==> config.mk <==
export PLATFORM = ihp-sg13g2
export DESIGN_NAME = ir_trip_conditioner
export DESIGN_NICKNAME = d
export VERILOG_FILES = /design/src/rtl/ir_pkg.sv /design/src/rtl/ir_glitch_filter.sv /design/src/rtl/ir_trip_conditioner.sv
export SDC_FILE = /design/constraint.sdc
export NUM_CORES = 1
export LEC_CHECK = 0
export ABC_CLOCK_PERIOD_IN_PS = 2920
export BUFFER_PORTS_ARGS = -buffer_cell sg13g2_buf_2
export CORE_UTILIZATION = 43
export CTS_CLUSTER_DIAMETER = 100
export DETAILED_ROUTE_END_ITERATION = 6
export GPL_TIMING_DRIVEN = 0
export HOLD_SLACK_MARGIN = 0.08
export MAX_ROUTING_LAYER = Metal4
export PLACE_DENSITY = 0.72
export SYNTH_ARGS = -nofsm -noshare
export SYNTH_HDL_FRONTEND = slang
export SYNTH_HIERARCHICAL = 1
export SYNTH_SLANG_ARGS = --single-unit
export TNS_END_PERCENT = 20
==> constraint.sdc <==
create_clock -name clk_in -period 2.92 [get_ports clk_in]
set_input_delay 0.584 -clock clk_in [delete_from_list [all_inputs] [get_ports clk_in]]
set_output_delay 0.584 -clock clk_in [all_outputs]
set_load 0.01 [all_outputs]
==> src/rtl/ir_pkg.sv <==
// Shared types and defaults for the IR trip conditioner (24 MHz sysclk domain).
package ir_pkg;

    typedef enum logic [1:0] {
        IDLE    = 2'd0,
        ACQUIRE = 2'd1,
        LOCKED  = 2'd2,
        STALLED = 2'd3
    } ir_state_t;

    localparam int unsigned SYSCLK_HZ      = 24_000_000;
    // Lockout of 10 ms, stall after 1 s of silence.
    localparam int unsigned DEF_MIN_PERIOD = SYSCLK_HZ / 100;
    localparam int unsigned DEF_MAX_PERIOD = SYSCLK_HZ;
    localparam int unsigned REJECT_W       = 8;

endpackage

==> src/rtl/ir_glitch_filter.sv <==
// Synchroniser, stable-count glitch filter and rising-edge detector for the raw IR input.
module ir_glitch_filter #(
    parameter int unsigned SYNC_STAGES   = 2,
    parameter int unsigned FILTER_CYCLES = 16
) (
    input  logic clk_in,
    input  logic rst_in,
    input  logic ir_raw,
    output logic edge_out
);
    import ir_pkg::*;

    localparam int unsigned     FCW   = $clog2(FILTER_CYCLES + 1);
    localparam logic [FCW-1:0] FLAST = FCW'(FILTER_CYCLES - 1);
    localparam logic [FCW-1:0] FONE  = FCW'(1);

    logic [SYNC_STAGES-1:0] sync_q;
    logic                   sync_lvl;
    logic                   filt_q, filt_d;
    logic                   filt_prev_q;
    logic [FCW-1:0]         fcnt_q, fcnt_d;

    assign sync_lvl = sync_q[SYNC_STAGES-1];

    // Counter runs only while the synchronised level disagrees with the filtered one.
    always_comb begin
        filt_d = filt_q;
        fcnt_d = '0;
        if (sync_lvl != filt_q) begin
            if (fcnt_q == FLAST) begin
                filt_d = sync_lvl;
            end else begin
                fcnt_d = fcnt_q + FONE;
            end
        end
    end

    always_ff @(posedge clk_in or negedge rst_in) begin
        if (!rst_in) begin
            sync_q      <= '0;
            filt_q      <= 1'b0;
            filt_prev_q <= 1'b0;
            fcnt_q      <= '0;
        end else begin
            sync_q      <= {sync_q[SYNC_STAGES-2:0], ir_raw};
            filt_q      <= filt_d;
            filt_prev_q <= filt_q;
            fcnt_q      <= fcnt_d;
        end
    end

    assign edge_out = filt_q & ~filt_prev_q;

endmodule

==> src/rtl/ir_trip_conditioner.sv <==
// IR break-beam conditioner: trip pulse, revolution period, lock/stall flags.
// Define IR_PERIOD_AVG_EN to report the mean of the last four periods instead of the raw one.
module ir_trip_conditioner
    import ir_pkg::*;
#(
    parameter int unsigned SYNC_STAGES   = 2,
    parameter int unsigned FILTER_CYCLES = 16,
    parameter int unsigned MIN_PERIOD    = DEF_MIN_PERIOD,
    parameter int unsigned MAX_PERIOD    = DEF_MAX_PERIOD,
    parameter int unsigned PERIOD_W      = 25
) (
    input  logic                clk_in,
    input  logic                rst_in,
    input  logic                ir_raw,
    output logic                trip_pulse,
    output logic [PERIOD_W-1:0] period,
    output logic                period_valid,
    output logic                locked,
    output logic                stalled,
    output logic [REJECT_W-1:0] reject_count,
    output ir_state_t           state_dbg
);

    localparam logic [PERIOD_W-1:0] MIN_P = PERIOD_W'(MIN_PERIOD);
    localparam logic [PERIOD_W-1:0] MAX_P = PERIOD_W'(MAX_PERIOD);
    localparam logic [PERIOD_W-1:0] ONE_P = PERIOD_W'(1);
    localparam logic [REJECT_W-1:0] ONE_R = REJECT_W'(1);

    logic                edge_w;
    ir_state_t           state_q, state_d;
    logic [PERIOD_W-1:0] cnt_q, cnt_d;
    logic [PERIOD_W-1:0] period_q, period_d;
    logic [REJECT_W-1:0] reject_q, reject_d;
    logic                trip_q, trip_d;
    logic                pv_q, pv_d;
    logic                locked_q, locked_d;
    logic                stalled_q, stalled_d;
    logic                restart, meas_ok;

    ir_glitch_filter #(
        .SYNC_STAGES  (SYNC_STAGES),
        .FILTER_CYCLES(FILTER_CYCLES)
    ) u_filter (
        .clk_in  (clk_in),
        .rst_in  (rst_in),
        .ir_raw  (ir_raw),
        .edge_out(edge_w)
    );

    // restart: trip that (re)starts measurement; meas_ok: trip that closes a valid period.
    always_comb begin
        state_d  = state_q;
        cnt_d    = cnt_q;
        trip_d   = 1'b0;
        reject_d = reject_q;
        restart  = 1'b0;
        meas_ok  = 1'b0;
        if ((state_q == ACQUIRE || state_q == LOCKED) && cnt_q != MAX_P) begin
            cnt_d = cnt_q + ONE_P;
        end
        case (state_q)
            IDLE, STALLED: begin
                if (edge_w) restart = 1'b1;
            end
            ACQUIRE, LOCKED: begin
                if (edge_w && cnt_q == MAX_P) begin
                    restart = 1'b1;
                end else if (edge_w && cnt_q < MIN_P) begin
                    if (reject_q != '1) reject_d = reject_q + ONE_R;
                end else if (edge_w) begin
                    meas_ok = 1'b1;
                end else if (cnt_q == MAX_P) begin
                    state_d = STALLED;
                end
            end
            default: state_d = IDLE;
        endcase
        if (restart) begin
            trip_d  = 1'b1;
            cnt_d   = ONE_P;
            state_d = ACQUIRE;
        end
        if (meas_ok) begin
            trip_d  = 1'b1;
            cnt_d   = ONE_P;
            state_d = LOCKED;
        end
        stalled_d = (state_d == STALLED);
    end

`ifdef IR_PERIOD_AVG_EN
    logic [3:0][PERIOD_W-1:0] hist_q, hist_d;
    logic [2:0]               hist_n_q, hist_n_d;
    logic [PERIOD_W+1:0]      hist_sum;
    logic                     hist_full;

    always_comb begin
        hist_d   = hist_q;
        hist_n_d = hist_n_q;
        if (restart) begin
            hist_d   = '0;
            hist_n_d = '0;
        end
        if (meas_ok) begin
            hist_d = {hist_q[2:0], cnt_q};
            if (hist_n_q != 3'd4) hist_n_d = hist_n_q + 3'd1;
        end
        hist_sum  = {2'b00, hist_d[0]} + {2'b00, hist_d[1]}
                  + {2'b00, hist_d[2]} + {2'b00, hist_d[3]};
        hist_full = (hist_n_d == 3'd4);
        pv_d      = meas_ok & hist_full;
        period_d  = pv_d ? hist_sum[PERIOD_W+1:2] : period_q;
        locked_d  = (state_d == LOCKED) && hist_full;
    end

    always_ff @(posedge clk_in or negedge rst_in) begin
        if (!rst_in) begin
            hist_q   <= '0;
            hist_n_q <= '0;
        end else begin
            hist_q   <= hist_d;
            hist_n_q <= hist_n_d;
        end
    end
`else
    always_comb begin
        pv_d     = meas_ok;
        period_d = meas_ok ? cnt_q : period_q;
        locked_d = (state_d == LOCKED);
    end
`endif

    always_ff @(posedge clk_in or negedge rst_in) begin
        if (!rst_in) begin
            state_q   <= IDLE;
            cnt_q     <= '0;
            period_q  <= '0;
            reject_q  <= '0;
            trip_q    <= 1'b0;
            pv_q      <= 1'b0;
            locked_q  <= 1'b0;
            stalled_q <= 1'b0;
        end else begin
            state_q   <= state_d;
            cnt_q     <= cnt_d;
            period_q  <= period_d;
            reject_q  <= reject_d;
            trip_q    <= trip_d;
            pv_q      <= pv_d;
            locked_q  <= locked_d;
            stalled_q <= stalled_d;
        end
    end

    assign trip_pulse   = trip_q;
    assign period       = period_q;
    assign period_valid = pv_q;
    assign locked       = locked_q;
    assign stalled      = stalled_q;
    assign reject_count = reject_q;
    assign state_dbg    = state_q;

endmodule
==> results.yml <==
cts:
  cts_buffers: 17
  cts_setup_buffers: 0
  cts.sinks: 73
  cts_resized: 0
  cts_tree: "done"
  h-tree-depth: 4
  ctsHoldBuffers: 0
  clk_latency_ps: 340
  cts.clk_slew.worst_paths_ps: 30
  cts_buffer_depth: 2
  clockRootBuffer: "buf_4"
global_routing:
  grt_pass1_wl_mm: 15.7
  antenna_found_initial: 0
  grt_use_total_pct: 8.34
  grt-ovfl-total: 0
  first_global_vias: 2347
  grt_max_degree: 17
logic_synthesis:
  yosys-top-cells-count: "dfrbpq_1, nor2_1, mux2_1, xor2_1"
  synth_cell_types: 29
  synth.most_common_cell: "dfrbpq_1"
  yosysWarnings: 4
  synth_cells: 279
  synth_ff_type: "dfrbpq_1"
  syn_avg_cell_area_um2: 21.1
  synth_top_area_cell: "dfrbpq_1"
  ys_seq_area_share_pct: 60.8
  synthesis.nets: 282
  syn-cell-area_um2: 5880
  synth_top_area_share_pct: 60.8
  ys_seq_elements: 73
  netlist_top_cells_area: "dfrbpq_1, mux2_1, nor2_1, xor2_1, xnor2_1"
sta:
  layout_setup_ws_ps: 901
  drv_fanout: 1
  drv_slew: 0
  period_needed_ps: 2020
  setup_viol: 0
  slew_headroom_pct: 85.1
  fmax_mhz: 495
  rsz0062_at_grt: "false"
  fin_tns_setup_ps: 0
  hold_viol_final: 0
  worst_pin_slew_ps: 373
  fin_crit_sh_pct: 69.2
  fin_skew_ps: 4.86
routing:
  metal3WireLength_mm: 3.99
  vias: 2174
  drtAntennaViolNets: 0
  wl_metal4_um: 66
  vias_per_cell: 6.04
  drtIter0Drc: 85
  drt_wl_total_mm: 9.44
  remaining_drc_errors: 0
  metal2_length_mm: 5.38
  wire_per_inst_um: 26.2
  drtPass1Iterations: 4
run_status:
  outcome: "complete, but fails checks"
  violations: "fanout limit"
critical_path:
  cp_max_fo: 8
  critPathKind: "register to register"
  required_ps: 3140
  reg2reg_from: "cnt_q[7]"
  startpoint: "cnt_q[7]"
  critPathArrivalTime_ps: 2240
  crit_path_end_kind: "register"
  start_kind: "register"
placement:
  dp_slack_ps: 931
  port-buffer-count: 41
  gp_congestion: 0.617
  hpwl_mm: 6.98
flow_run:
  max_cap_violations: 0
pwr:
  leakage_nw: 437
  ir_worst_vdd_uv: 4820
  power_density_nw_per_um2: 307
min_path:
  hp-class: "register to register"
  worstHoldStart: "u_filter/sync_q[0]"
floorplanning:
  placeableCoreArea_um2: 13200
  dieArea_um2: 23100
  fp.dieH_um: 152
  row_count: 30
  io_pins: 42
  die_x_um: 152
  n_tap_cell: 0
  start_util_pct: 44.5
final_layout:
  num-nets-final: 358
  n_antenna_cell: 0
  synthToLayoutAreaGrowth_pct: 15.6
  drive_above_1_share_pct: 19.4
  finalCoreUtilization_pct: 51.4
-- registers in the layout, indices dropped and copies added, names as in the netlist --
register and flops:
trip_pulse 1, cnt_q 25, stalled 1, u_filter/filt_q 1, u_filter/fcnt_q 5, u_filter/sync_q 2
period_valid 1, u_filter/filt_prev_q 1, state_dbg 2, reject_count 8, period 25, locked 1
-- critical path: stages, from the launching register on --
cell and delay [ps]:
dfrbpq_1 230, nor4_1 240, nand4_1 180, nor4_2 300, a21oi_1 150, nand2_1 70, buf_2 170, buf_8 120
buf_1 220, mux2_1 220
-- area by class of cell --
cell class / count / area (um2)
Inverter: 7 / 38.1
Fill cell: 744 / 6430
Sequential cell: 73 / 3580
Timing Repair Buffer: 57 / 488
Clock inverter: 7 / 38.1
Buffer: 7 / 88.9
Clock buffer: 17 / 392
Multi-Input combinational cell: 192 / 2180
-- where the power goes --
| part | total [W] | internal, W | switching (W) |
|---|---|---|---|
| clock network | 0.000685 | 0.000420 | 0.000265 |
| registers | 0.00137 | 0.00136 | 0.00000852 |
| logic | 0.0000285 | 0.00000862 | 0.0000198 |
-- logic make-up after synthesis --
kind of cell / after synthesis / synth area share, %
and+or+nand+nor: 117 / 17.9
DFF: 73 / 60.8
xor gates and xnor gates: 33 / 8.14
muxes: 27 / 8.36
AOI/OAI and AO/OA: 15 / 2.62
buffers and inverters: 14 / 2.16
-- cell usage in the layout, fill, tap and decap left out, types with 5 or more instances in the layout --
cell type | synthesis | routed
dfrbpq_1 | 73 | 73
buf_2 | 3 | 44
nor2_1 | 38 | 38
mux2_1 | 26 | 26
buf_8 | 2 | 18
buf_1 | 2 | 18
xor2_1 | 18 | 18
nand2_1 | 17 | 17
nand3_1 | 17 | 17
xnor2_1 | 15 | 15
inv_1 | 7 | 14
nand4_1 | 10 | 10
and2_1 | 7 | 7
nor3_1 | 6 | 6
nor4_1 | 5 | 5
o21ai_1 | 5 | 5
-- metrics by stage --
step	power (W)	std cells	hold slack (ps)	cell area, um2
finish	0.00208	360	208	6800
floorplan	0.00139	279	184	5880
global placement	0.00141	320	185	6250
CTS	0.00210	360	209	6800
detailed placement	0.00141	336	198	6370
global route	0.00214	360	214	6800
-- path summary, 6_finish.rpt --
kind	to	slack [ps]	cells after the start
worst max-delay path	period[21]	900	9
worst min-delay path	u_filter/sync_q[1]	210	0
worst max register to register	period[21]	900	9
worst min register to register	u_filter/sync_q[1]	210	0
max in group asynchronous	cnt_q[8]	1550	5
min in group asynchronous	state_dbg[1]	640	2
-- per-layer routing --
layer	vias to the layer above	share of wire, %	GRT usage, %
Metal1	1181	-	-
Metal2	975	57	16.0
Metal3	18	42	8.83
Metal4	0	0.70	0
Metal5	-	0	-
No activity file was read; power rests on OpenSTA's default activity.
